===== config.mk =====
export PLATFORM = ihp-sg13g2
export DESIGN_NAME = clk_div_ctrl
export DESIGN_NICKNAME = d
export VERILOG_FILES = /design/src/rtl/clk_div_ctrl.sv
export SDC_FILE = /design/constraint.sdc
export NUM_CORES = 1
export LEC_CHECK = 0
export ABC_AREA = 0
export BUFFER_PORTS_ARGS = -buffer_cell sg13g2_buf_2
export CAP_MARGIN = 5
export CORE_ASPECT_RATIO = 1.75
export CORE_UTILIZATION = 35
export CTS_CLUSTER_DIAMETER = 100
export DETAILED_ROUTE_END_ITERATION = 10
export MAX_ROUTING_LAYER = Metal4
export SKIP_LAST_GASP = 1
export SYNTH_ARGS = -nofsm -noshare
export SYNTH_HDL_FRONTEND = slang
export SYNTH_SLANG_ARGS = --single-unit

===== constraint.sdc =====
create_clock -name clk -period 2.9 [get_ports clk]
set_input_delay 0.435 -clock clk [delete_from_list [all_inputs] [get_ports clk]]
set_output_delay 0.435 -clock clk [all_outputs]
set_load 0.01 [all_outputs]

===== src/rtl/clk_div_ctrl.sv =====
`default_nettype none
// ============================================================================
// Module      : clk_div_ctrl
// Description : Programmable clock divider with run/stop/single-step control
//               and a handshaked ratio update applied only on period boundaries.
// Revision    : 1.0
// ============================================================================
module clk_div_ctrl #(
  parameter int CNT_W       = 32,
  parameter int DEFAULT_DIV = 11
) (
  input  logic             clk,
  input  logic             rst_n,
  input  logic             run,
  input  logic             step,
  input  logic             cfg_valid,
  input  logic [CNT_W-1:0] cfg_div,
  output logic             cfg_ready,
  output logic             cfg_err,
  output logic             out_clk,
  output logic             tick,
  output logic             running
);

  typedef enum logic [1:0] {
    ST_STOP = 2'd0,
    ST_RUN  = 2'd1,
    ST_STEP = 2'd2
  } state_t;

  localparam logic [CNT_W-1:0] C_DEFAULT_DIV = CNT_W'(DEFAULT_DIV);
  localparam logic [CNT_W-1:0] C_MIN_DIV     = CNT_W'(2);
  localparam logic [CNT_W-1:0] C_ONE         = CNT_W'(1);

  state_t           r_state, w_state_nx;
  logic [CNT_W-1:0] r_cnt, w_cnt_nx;
  logic [CNT_W-1:0] r_div_q, w_div_nx;
  logic [CNT_W-1:0] r_pend_div, w_pend_div_nx;
  logic             r_pend, w_pend_nx;
  logic             r_first, w_first_nx;
  logic             r_out_clk, w_out_clk_nx;
  logic             r_tick, w_tick_nx;
  logic             r_err, w_err_nx;
  logic             r_running;
  logic             w_xfer;
  logic             w_wrap;

  assign cfg_ready = ~r_pend;
  assign cfg_err   = r_err;
  assign out_clk   = r_out_clk;
  assign tick      = r_tick;
  assign running   = r_running;

  assign w_xfer = cfg_valid & ~r_pend;
  // r_first marks the lead-in cycle after leaving STOP; the period proper
  // begins with cnt = 0 on the following edge.
  assign w_wrap = ~r_first & (r_cnt == (r_div_q - C_ONE));

  always_comb begin
    w_state_nx    = r_state;
    w_cnt_nx      = r_cnt;
    w_div_nx      = r_div_q;
    w_pend_div_nx = r_pend_div;
    w_pend_nx     = r_pend;
    w_first_nx    = r_first;
    w_out_clk_nx  = 1'b0;
    w_tick_nx     = 1'b0;
    w_err_nx      = 1'b0;

    case (r_state)
      ST_RUN, ST_STEP: begin
        if (r_first) begin
          w_cnt_nx   = '0;
          w_first_nx = 1'b0;
        end else if (w_wrap) begin
          w_cnt_nx = '0;
          if (r_pend) begin
            w_div_nx  = r_pend_div;
            w_pend_nx = 1'b0;
          end
          if ((r_state == ST_STEP) || !run) begin
            w_state_nx = ST_STOP;
          end
        end else begin
          w_cnt_nx = r_cnt + C_ONE;
        end
        if (w_state_nx != ST_STOP) begin
          w_out_clk_nx = (w_cnt_nx < (w_div_nx >> 1));
          w_tick_nx    = (w_cnt_nx == '0);
        end
      end
      default: begin
        w_cnt_nx = '0;
        if (run) begin
          w_state_nx = ST_RUN;
          w_first_nx = 1'b1;
        end else if (step) begin
          w_state_nx = ST_STEP;
          w_first_nx = 1'b1;
        end
      end
    endcase

    // A transfer can never coincide with a pending apply: ready implies !pend.
    if (w_xfer) begin
      if (cfg_div < C_MIN_DIV) begin
        w_err_nx = 1'b1;
      end else if (r_state == ST_STOP) begin
        w_div_nx = cfg_div;
      end else begin
        w_pend_div_nx = cfg_div;
        w_pend_nx     = 1'b1;
      end
    end
  end

  always_ff @(posedge clk or negedge rst_n) begin
    if (!rst_n) begin
      r_state    <= ST_STOP;
      r_cnt      <= '0;
      r_div_q    <= C_DEFAULT_DIV;
      r_pend_div <= '0;
      r_pend     <= 1'b0;
      r_first    <= 1'b0;
      r_out_clk  <= 1'b0;
      r_tick     <= 1'b0;
      r_err      <= 1'b0;
      r_running  <= 1'b0;
    end else begin
      r_state    <= w_state_nx;
      r_cnt      <= w_cnt_nx;
      r_div_q    <= w_div_nx;
      r_pend_div <= w_pend_div_nx;
      r_pend     <= w_pend_nx;
      r_first    <= w_first_nx;
      r_out_clk  <= w_out_clk_nx;
      r_tick     <= w_tick_nx;
      r_err      <= w_err_nx;
      r_running  <= (w_state_nx != ST_STOP);
    end
  end

endmodule
`default_nettype wire


==> metrics.txt, run 1 <==
DIE AREA=56,470 um^2; DRC viols=0; Rel. slew slack=about three quarters; Max Slew Vio Count=0; share of cells above drive strength 1=a little under an eighth; first-pass GRT wire length=54.15 mm; post-route clock period utilization=102.3%; Syn Nets=990; number of distinct library cells after synthesis=34; Post-DRT Antenna Nets=0; worst path bufs/invs=6; synthesized area=between 10,000 and 15,000 um^2; Initial Util=35.39%; final WL=36.85 mm; VDD IR max=about 12,000 uV; Detail Placement HPWL=30.13 mm; RSZ-0062 raised after global routing=true; total grt overflow=0; critical path's largest stage delay=0.23 ns; total leakage power=1557 nW; delay-heaviest family, CP=simple AND/OR/NAND/NOR gates; FP Rows=70; pin slew with the least headroom to its limit=0.5993 ns; final setup violation count=1; Sink Count=~100; pre-CTS setup slack=-0.1886 ns; final setup margin=-0.06701 ns; hold slack=0.3119 ns; failing checks=max-fanout violations, negative setup slack; GP Congestion=0.6483; TritonCTS buffer count=17; max-fanout violation count=1; switching power=1.050 mW; Filler cells=2,520; Crit path depth=20; Clk Latency, worst-skew pair=~0.31 ns; Seq/Total Area, Yosys=between 30% and 40%; critical path peak fanout=4; Layout Skew=0.007311 ns; Synth Area per Inst=between 10 and 15 um^2; run status=finished with violations; Iteration-0 DRC Markers=716; vias in the first global route=7,337; crit path cell chain=or4_1 > buf_1 > nor4_2 > buf_2 > buf_2 > a22oi_1 > nor3_2 > or2_1 > nand4_1 > nor4_2 > buf_2 > buf_8 > buf_8 > mux2_2 > a221oi_1 > a21oi_2 > a221oi_1 > or3_1 > nor3_2 > o21ai_1; H-tree Lvls=4; CTS tree=done; clock-pin slew on the worst setup and hold paths=0.03 ns; die height=around 300 um; Root Driver=buf_8; tap cells=0; crit end category=flip-flop; Core Area=40,130 um^2; Fmax=337.0 MHz; switch share=23.93%; port bufs=41; Gate power share=a little over a fifth; Design Area, Final=between 15,000 and 20,000 um^2; largest net degree at the start of global routing=17; Fin. Hold Viols=0; Pre-antenna DRT Iters=4; I/O pin cnt=between 40 and 50; Hold Path Depth=3; Cells after Synth=about 950; Hold WC Path Type=input pin to flip-flop; crit path time final=2.967 ns; clk buf depth=2; Startpoint Class=flip-flop; DIE WIDTH=187.3 um; wire per inst=around 32 um; antenna violations before repair=0; Reg area=between 5000 and 6000 um^2; WP data arrival=3.14 ns; register share of total power=roughly half; setup TNS=-0.06701 ns; WP data required=3.08 ns; Hold Buf Count CTS=0; WS Path Type=flip-flop to flip-flop; via count=7,908; area of the multi-input gates=8226 um^2; maxcap violations=0; commonest non-fill, non-tap cell in the layout=buf_1; final net count=1,168; r2r worst-path depth=20; total power=4.387 mW; Yosys reg bits=around 100; Pint=between 3 and 4 mW; GRT Util Overall=12.10%; clock power share=29.2%; Slowest cell on crit path=or4_1; via/cell ratio=6.955; Syn-to-layout area delta=15.67%; yosys warns=1; # diodes=0; post-place instance area=15,120 um^2; power density cells=267.0 nW/um^2; most frequent cells in the layout=buf_1, dfrbpq_1, mux2_1, o21ai_1, nor2_1; CP dominant cell by count=buf_2
[Yosys cell counts, drive strengths merged]
cell | number | area share [%]
nand4 | 25 | 1.9
nor2 | 76 | 3.9
nor2b | 21 | 1.3
inv | 35 | 1.4
dfrbpq | 104 | 36
or4 | 8 | 0.82
xor2 | 25 | 2.6
and3 | 7 | 0.63
a21o | 13 | 1.2
o21ai | 76 | 4.9
and4 | 3 | 0.31
nor4 | 27 | 2.5
and2 | 19 | 1.2
nand3b | 13 | 1.2
or3 | 13 | 1.2
mux2 | 106 | 14
buf | 91 | 5.9
nand2b | 31 | 2.0
a21oi | 36 | 2.3
or2 | 26 | 1.7
a221oi | 14 | 1.4
xnor2 | 32 | 3.3
nand2 | 63 | 3.2
nor3 | 41 | 2.7
a22oi | 16 | 1.2
nand3 | 32 | 2.0
[area by class of cell]
cell class	instances	share of cell area (%)
clock buffers	17	4.561
flip-flops and latches	104	31.02
inverters	35	1.170
multi-input cells	723	50.07
repair buffers	250	12.92
clock inverters	8	0.2650
[timing repair]
action,4_1_cts,5_1_grt
setup buffers,15,23
cloned,0,0
endpoints found under the setup margin,1,31
pin swaps,15,31
hold endpoints to repair,0,0
resized for setup,12,31
[power groups by stage]
stage	combinational, mW	sequential, mW	clock (mW)
after floorplan	0.647	2.14	0
after global placement	0.871	2.19	0
after detailed placement	0.873	2.19	0
after CTS	0.890	2.17	1.30
after global routing	1.01	2.19	1.35
final	0.932	2.18	1.28
[final timing paths]
| kind | slack (ns) | endpoint | startpoint |
|---|---|---|---|
| min reg2reg | 0.32 | r_pend_div[15] | r_pend_div[15] |
| max reg2reg | -0.07 | out_clk | r_div_q[4] |
| min in group asynchronous | 0.35 | cfg_err | rst_n |
| max | -0.07 | out_clk | r_div_q[4] |
| min | 0.31 | r_div_q[17] | cfg_div[17] |
| max in group asynchronous | 1.80 | r_cnt[23] | rst_n |
[tightest hold or removal path, stage by stage]
cell,delay (ns)
buf_2,0.07
nand2_1,0.04
o21ai_1,0.04
[stage by stage]
step	std cells	utilization (%)
detailed placement	1076	37.67
global placement	1076	37.67
finish	1137	40.94
CTS	1114	40.08
floorplan	953	-
global route	1137	40.94
[registers in the layout, indices dropped and copies added, names as in the netlist]
name,flops
cfg_err,1
out_clk,1
r_cnt,32
r_div_q,32
r_first,1
r_pend,1
r_pend_div,32
r_state,2
running,1
tick,1
[routing by layer]
layer	part of all wire (%)	routed length, um	vias to the layer above	track usage [%]
Metal1	-	-	3761	-
Metal4	12	4528	0	1.760
Metal2	55	20360	3678	25.69
Metal5	0	0	-	-
Metal3	32	11970	469	9.649
[cell families (layout without fill, tap and decap cells)]
group / Yosys count / count (layout) / synth area share [%]
xor gates and xnor gates: 57 / 57 / 5.825
buffers and inverters: 126 / 310 / 7.230
DFF: 104 / 104 / 35.87
AOI/OAI and AO/OA: 155 / 155 / 10.97
and+or+nand+nor: 405 / 405 / 26.56
muxes: 106 / 106 / 13.55
Note: power is estimated with default switching activity, not from simulation.
==> run 2, diff against run 1 <==
--- a/config.mk
+++ b/config.mk
@@ -10,6 +10,7 @@
 export CAP_MARGIN = 5
 export CORE_ASPECT_RATIO = 1.75
 export CORE_UTILIZATION = 35
+export CTS_BUF_LIST = sg13g2_buf_16
 export CTS_CLUSTER_DIAMETER = 100
 export DETAILED_ROUTE_END_ITERATION = 10
 export MAX_ROUTING_LAYER = Metal4
==> constraint.sdc (replaced) <==
create_clock -name clk -period 2.4 [get_ports clk]
set_input_delay 0.36 -clock clk [delete_from_list [all_inputs] [get_ports clk]]
set_output_delay 0.36 -clock clk [all_outputs]
set_load 0.01 [all_outputs]
==> metrics.txt, run 2 (same netlist as run 1, synthesis figures left out) <==
run status=finished with violations; failing checks=max-fanout violations, negative setup slack; via count=8,390 (+6.1%); clk buf depth=2 (unchanged); final WL=37.52 mm (+1.8%); Syn-to-layout area delta=27.65%; FP Rows=70 (unchanged); pin slew with the least headroom to its limit=0.3900 ns (-0.2093 ns); most frequent cells in the layout=buf_1, dfrbpq_1, mux2_1, buf_2, o21ai_1; I/O pin cnt=42 (unchanged); CTS tree=done; final non-filler cell total=1,289 (+13%); power density cells=303.4 nW/um^2 (+14%); RSZ-0062 raised after global routing=true; area of the multi-input gates=8263 um^2 (+0.44%); setup TNS=-3.194 ns (-3.127 ns); WP data required=2.49 ns (-0.59 ns); Metal4 wire length=4.543 mm (+0.33%); critical path peak fanout=5 (+1); Reg area=5095 um^2 (about the same); share of cells above drive strength 1=15.21% (+3.3 points); wire per inst=29.10 um (-10%); Iteration-0 DRC Markers=704 (-1.7%); Hold Buf Count CTS=0 (unchanged); first-pass GRT wire length=55.72 mm (+2.9%); port bufs=41 (unchanged); Initial Util=35.39% (unchanged); tap cells=0 (unchanged); final setup margin=-0.6459 ns (-0.5789 ns); GP Congestion=0.6283 (-3.1%); Slowest cell on crit path=a221oi_1; Post-DRT Antenna Nets=0 (unchanged); WL Metal2=20.81 mm (+2.2%); DP Cell Count=1,236 (+15%); crit end category=flip-flop; WS Path Type=flip-flop to flip-flop; final core utilization=45.18% (+4.2 points); Detail Placement HPWL=30.61 mm (+1.6%); final setup violation count=28 (+27); critical path's largest stage delay=0.32 ns (+0.09 ns); max-fanout violation count=1 (unchanged); H-tree Lvls=4 (unchanged); Layout Skew=0.009893 ns (+0.002583 ns); crit path time final=3.046 ns (+0.07892 ns); Hold WC Path Type=flip-flop to flip-flop; crit path cell chain=or4_1 > buf_2 > nor3_2 > buf_2 > buf_1 > nand3_1 > a21oi_1 > nor2_1 > or4_1 > buf_2 > nor4_2 > buf_2 > buf_8 > mux2_1 > nor2_1 > and2_1 > nor4_2 > o21ai_1 > a221oi_1 > nor3_2 > o21ai_1; # diodes=0 (unchanged); Clk Latency, worst-skew pair=0.23 ns (-0.08 ns); Top Registers=r_cnt (32), r_div_q (32), r_pend_div (32); DIE AREA=56,470 um^2 (unchanged); final net count=1,320 (+13%); CP dominant cell by count=buf_2; antenna violations before repair=0 (unchanged); commonest non-fill, non-tap cell in the layout=buf_1; TritonCTS buffer count=17 (unchanged); Max Slew Vio Count=0 (unchanged); DIE WIDTH=187.3 um (unchanged); Fin. Hold Viols=0 (unchanged); clock-pin slew on the worst setup and hold paths=0.03 ns (about the same); Rel. slew slack=84.45% (+8.3 points); DRC viols=0 (unchanged); Core Area=40,130 um^2 (unchanged); Filler cells=2,420 (-4.0%); vias in the first global route=7,843 (+6.9%); Pre-antenna DRT Iters=5 (+1); hold slack=0.3200 ns (+0.008089 ns); die height=301.5 um (unchanged); Sink Count=104 (unchanged); Fmax=328.3 MHz (-2.6%); Startpoint Class=flip-flop; VDD IR max=14,740 uV (+21%); total grt overflow=0 (unchanged); via/cell ratio=6.509 (-6.4%); pre-CTS setup slack=-0.7443 ns (-0.5557 ns); maxcap violations=0 (unchanged); GRT Util Overall=12.33% (+0.23 points); WP data arrival=3.13 ns (about the same); Metal3 WL=12.17 mm (+1.7%); post-route clock period utilization=126.9% (+25 points); largest net degree at the start of global routing=17 (unchanged); total leakage power=1490 nW (-4.3%); Root Driver=buf_16
## run 2: timing repair
| item | 4_1_cts | 5_1_grt |
|---|---|---|
| pin swaps | 24 | 38 |
| setup endpoints to repair | 60 | 67 |
| resized for setup | 27 | 59 |
| setup buffers | 18 | 14 |
## run 2: worst max-delay path, delay by kind of cell, from the launching register on
family / cells / cell delay (ns)
multiplexers: 1 / 0.12
buffers and inverters: 6 / 0.65
AND/OR/NAND/NOR: 10 / 1.36
flip-flops: 1 / 0.18
AO/OA/AOI/OAI: 4 / 0.61
## run 2: stage by stage
step / area, um^2 / total power, mW
after floorplan: 14240 / 3.383
after global placement: 16540 / 3.825
after detailed placement: 16540 / 3.849
after CTS: 17640 / 5.467
after global routing: 18130 / 5.712
final: 18130 / 5.501
## run 2: where the power goes
part           total, mW  switching (mW)  internal [mW]
Combinational       1.33           0.712          0.618
Clock               1.57           0.535           1.03
Sequential          2.60          0.0741           2.53
Total               5.50            1.32           4.18
## run 2: final timing paths
kind	to	cells after the start	from	slack [ns]
max	out_clk	21	r_div_q[4]	-0.65
min	r_pend_div[15]	1	r_pend_div[15]	0.32
max reg2reg	out_clk	21	r_div_q[4]	-0.65
min reg2reg	r_pend_div[15]	1	r_pend_div[15]	0.32
max in group asynchronous	r_div_q[14]	3	rst_n	1.41
min in group asynchronous	tick	1	rst_n	0.40
## run 2: layer usage
| metal | vias up | global-route usage, % | share of wire, % |
|---|---|---|---|
| Metal5 | - | - | 0 |
| Metal4 | 0 | 1.536 | 12 |
| Metal3 | 436 | 10.03 | 32 |
| Metal2 | 3872 | 26.18 | 55 |
| Metal1 | 4082 | - | - |
## run 2: cell type report
| class | count | area share [%] |
|---|---|---|
| Sequential cell | 104 | 28.10 |
| Inverter | 35 | 1.061 |
| Timing Repair Buffer | 402 | 20.78 |
| Clock inverter | 8 | 0.2401 |
| Clock buffer | 17 | 4.253 |
| Multi-Input combinational cell | 723 | 45.57 |
==> run 3, diff against run 2 <==
--- a/config.mk
+++ b/config.mk
@@ -14,6 +14,7 @@
 export CTS_CLUSTER_DIAMETER = 100
 export DETAILED_ROUTE_END_ITERATION = 10
 export MAX_ROUTING_LAYER = Metal4
+export SETUP_SLACK_MARGIN = 0.1
 export SKIP_LAST_GASP = 1
 export SYNTH_ARGS = -nofsm -noshare
 export SYNTH_HDL_FRONTEND = slang
==> constraint.sdc (replaced) <==
create_clock -name clk -period 2.55 [get_ports clk]
set_input_delay 0.3825 -clock clk [delete_from_list [all_inputs] [get_ports clk]]
set_output_delay 0.3825 -clock clk [all_outputs]
set_load 0.01 [all_outputs]
==> metrics.txt, run 3 (same netlist as run 1, synthesis figures left out) <==
share of cells above drive strength 1=13.13% (-2.1 points); clock-pin slew on the worst setup and hold paths=0.03 ns (about the same); # diodes=0 (unchanged); Startpoint Class=flip-flop; maxcap violations=0 (unchanged); Initial Util=35.39% (unchanged); Top Registers=r_cnt (32), r_div_q (32), r_pend_div (32); Hold WC Path Type=flip-flop to flip-flop; WP data required=2.65 ns (+0.16 ns); crit end category=flip-flop; Sink Count=104 (unchanged); tap cells=0 (unchanged); DIE AREA=56,470 um^2 (unchanged); via count=8,307 (-0.99%); TritonCTS buffer count=17 (unchanged); total leakage power=1510 nW (+1.3%); total grt overflow=0 (unchanged); Root Driver=buf_16; final setup violation count=26 (-7.1%); largest net degree at the start of global routing=17 (unchanged); Max Slew Vio Count=0 (unchanged); pin slew with the least headroom to its limit=0.5239 ns (+0.1339 ns); WP data arrival=3.06 ns (-0.07 ns); RSZ-0062 raised after global routing=true; antenna violations before repair=0 (unchanged); clk buf depth=2 (unchanged); power density cells=290.5 nW/um^2 (-4.3%); VDD IR max=10,970 uV (-26%); H-tree Lvls=4 (unchanged); Detail Placement HPWL=30.59 mm (about the same); GRT Util Overall=12.31% (-0.019 points); Core Area=40,130 um^2 (unchanged); Filler cells=2,454 (+1.4%); post-route clock period utilization=116.1% (-11 points); wire per inst=29.34 um (+0.82%); Design Area, Final=17,550 um^2 (-3.2%); die height=301.5 um (unchanged); WS Path Type=flip-flop to flip-flop; failing checks=max-fanout violations, negative setup slack; vias in the first global route=7,594 (-3.2%); final setup margin=-0.4110 ns (+0.2349 ns); total power=5.099 mW (-7.3%); most frequent cells in the layout=buf_1, dfrbpq_1, mux2_1, buf_2, o21ai_1; crit path time final=2.961 ns (-0.08494 ns); Iteration-0 DRC Markers=676 (-4.0%); final WL=37.09 mm (-1.1%); final net count=1,295 (-1.9%); CTS tree=done; FP Rows=70 (unchanged); Post-DRT Antenna Nets=0 (unchanged); DIE WIDTH=187.3 um (unchanged); Fin. Hold Viols=0 (unchanged); Syn-to-layout area delta=23.57%; post-place instance area=16,290 um^2 (-1.5%); Pre-antenna DRT Iters=5 (unchanged); Rel. slew slack=79.11% (-5.3 points); max-fanout violation count=1 (unchanged); commonest non-fill, non-tap cell in the layout=buf_1; pre-CTS setup slack=-0.4608 ns (+0.2835 ns); first-pass GRT wire length=55.24 mm (-0.87%); GP Congestion=0.6581 (+4.7%); via/cell ratio=6.572 (+0.97%); setup TNS=-6.388 ns (-3.194 ns); DRC viols=0 (unchanged); Fmax=337.7 MHz (+2.9%); Layout Skew=0.01610 ns (+0.006207 ns); I/O pin cnt=42 (unchanged); port bufs=41 (unchanged); Clk Latency, worst-skew pair=0.23 ns (about the same); run status=finished with violations; critical path peak fanout=5 (unchanged)
-- run 3: stage by stage --
| stage | std cells | hold WS, ns | util [%] |
|---|---|---|---|
| 6_report | 1264 | 0.3184 | 43.73 |
| 5_1_grt | 1264 | 0.2772 | 43.73 |
| 4_1_cts | 1254 | 0.2576 | 43.32 |
| 2_1_floorplan | 953 | 0.2792 | - |
| 3_3_place_gp | 1208 | 0.3087 | 40.58 |
| 3_5_place_dp | 1208 | 0.3127 | 40.58 |
-- run 3: per-layer routing --
| metal | track usage (%) | wire length [um] | up-vias |
|---|---|---|---|
| Metal1 | - | - | 4028 |
| Metal3 | 9.782 | 11880 | 467 |
| Metal4 | 1.384 | 4496 | 0 |
| Metal5 | - | 0 | - |
| Metal2 | 26.60 | 20710 | 3812 |
-- run 3: area by class of cell --
cell class / instances / area, um^2 / area share (%)
multi-input combinational: 723 / 8205 / 46.74
inverter: 35 / 192.3 / 1.096
timing repair buffer: 377 / 3246 / 18.49
clock inverter: 8 / 43.55 / 0.2481
sequential: 104 / 5095 / 29.03
clock buffer: 17 / 771.1 / 4.393
-- run 3: timing repair --
action,CTS,global route
hold buffers,0,0
setup endpoints to repair,57,66
setup buffers,21,10
endpoints found under the hold margin,0,0
resized for setup,20,22
pin swaps,17,15
-- run 3: worst paths after layout --
path / from / to / slack [ns] / cells after the start
max: r_div_q[4] / out_clk / -0.41 / 24
min: r_pend_div[15] / r_pend_div[15] / 0.32 / 1
max reg2reg: r_div_q[4] / out_clk / -0.41 / 24
min reg2reg: r_pend_div[15] / r_pend_div[15] / 0.32 / 1
max in group asynchronous: rst_n / r_pend_div[10] / 1.52 / 3
min in group asynchronous: rst_n / tick / 0.37 / 1
-- run 3: worst max-delay path: stages, from the launching register on --
cell and delay [ns]:
dfrbpq_1 0.17, or4_1 0.23, buf_2 0.10, or4_1 0.26
a21oi_2 0.09, a21oi_1 0.07, o21ai_1 0.18, buf_1 0.12
buf_1 0.08, buf_1 0.07, buf_1 0.07, buf_1 0.06
buf_1 0.06, nand4_1 0.11, nor4_2 0.17, and2_2 0.17
buf_8 0.09, a22oi_1 0.08, and4_1 0.13, o21ai_1 0.09
a22oi_1 0.08, o21ai_1 0.09, buf_2 0.10, nand3b_1 0.09
o21ai_1 0.08
-- run 3: report_power, final --
part           switching, mW  total [mW]  internal, mW
logic                  0.634        1.18         0.542
registers             0.0689        2.45          2.38
clock network          0.502        1.47         0.971
total                   1.20        5.10          3.89
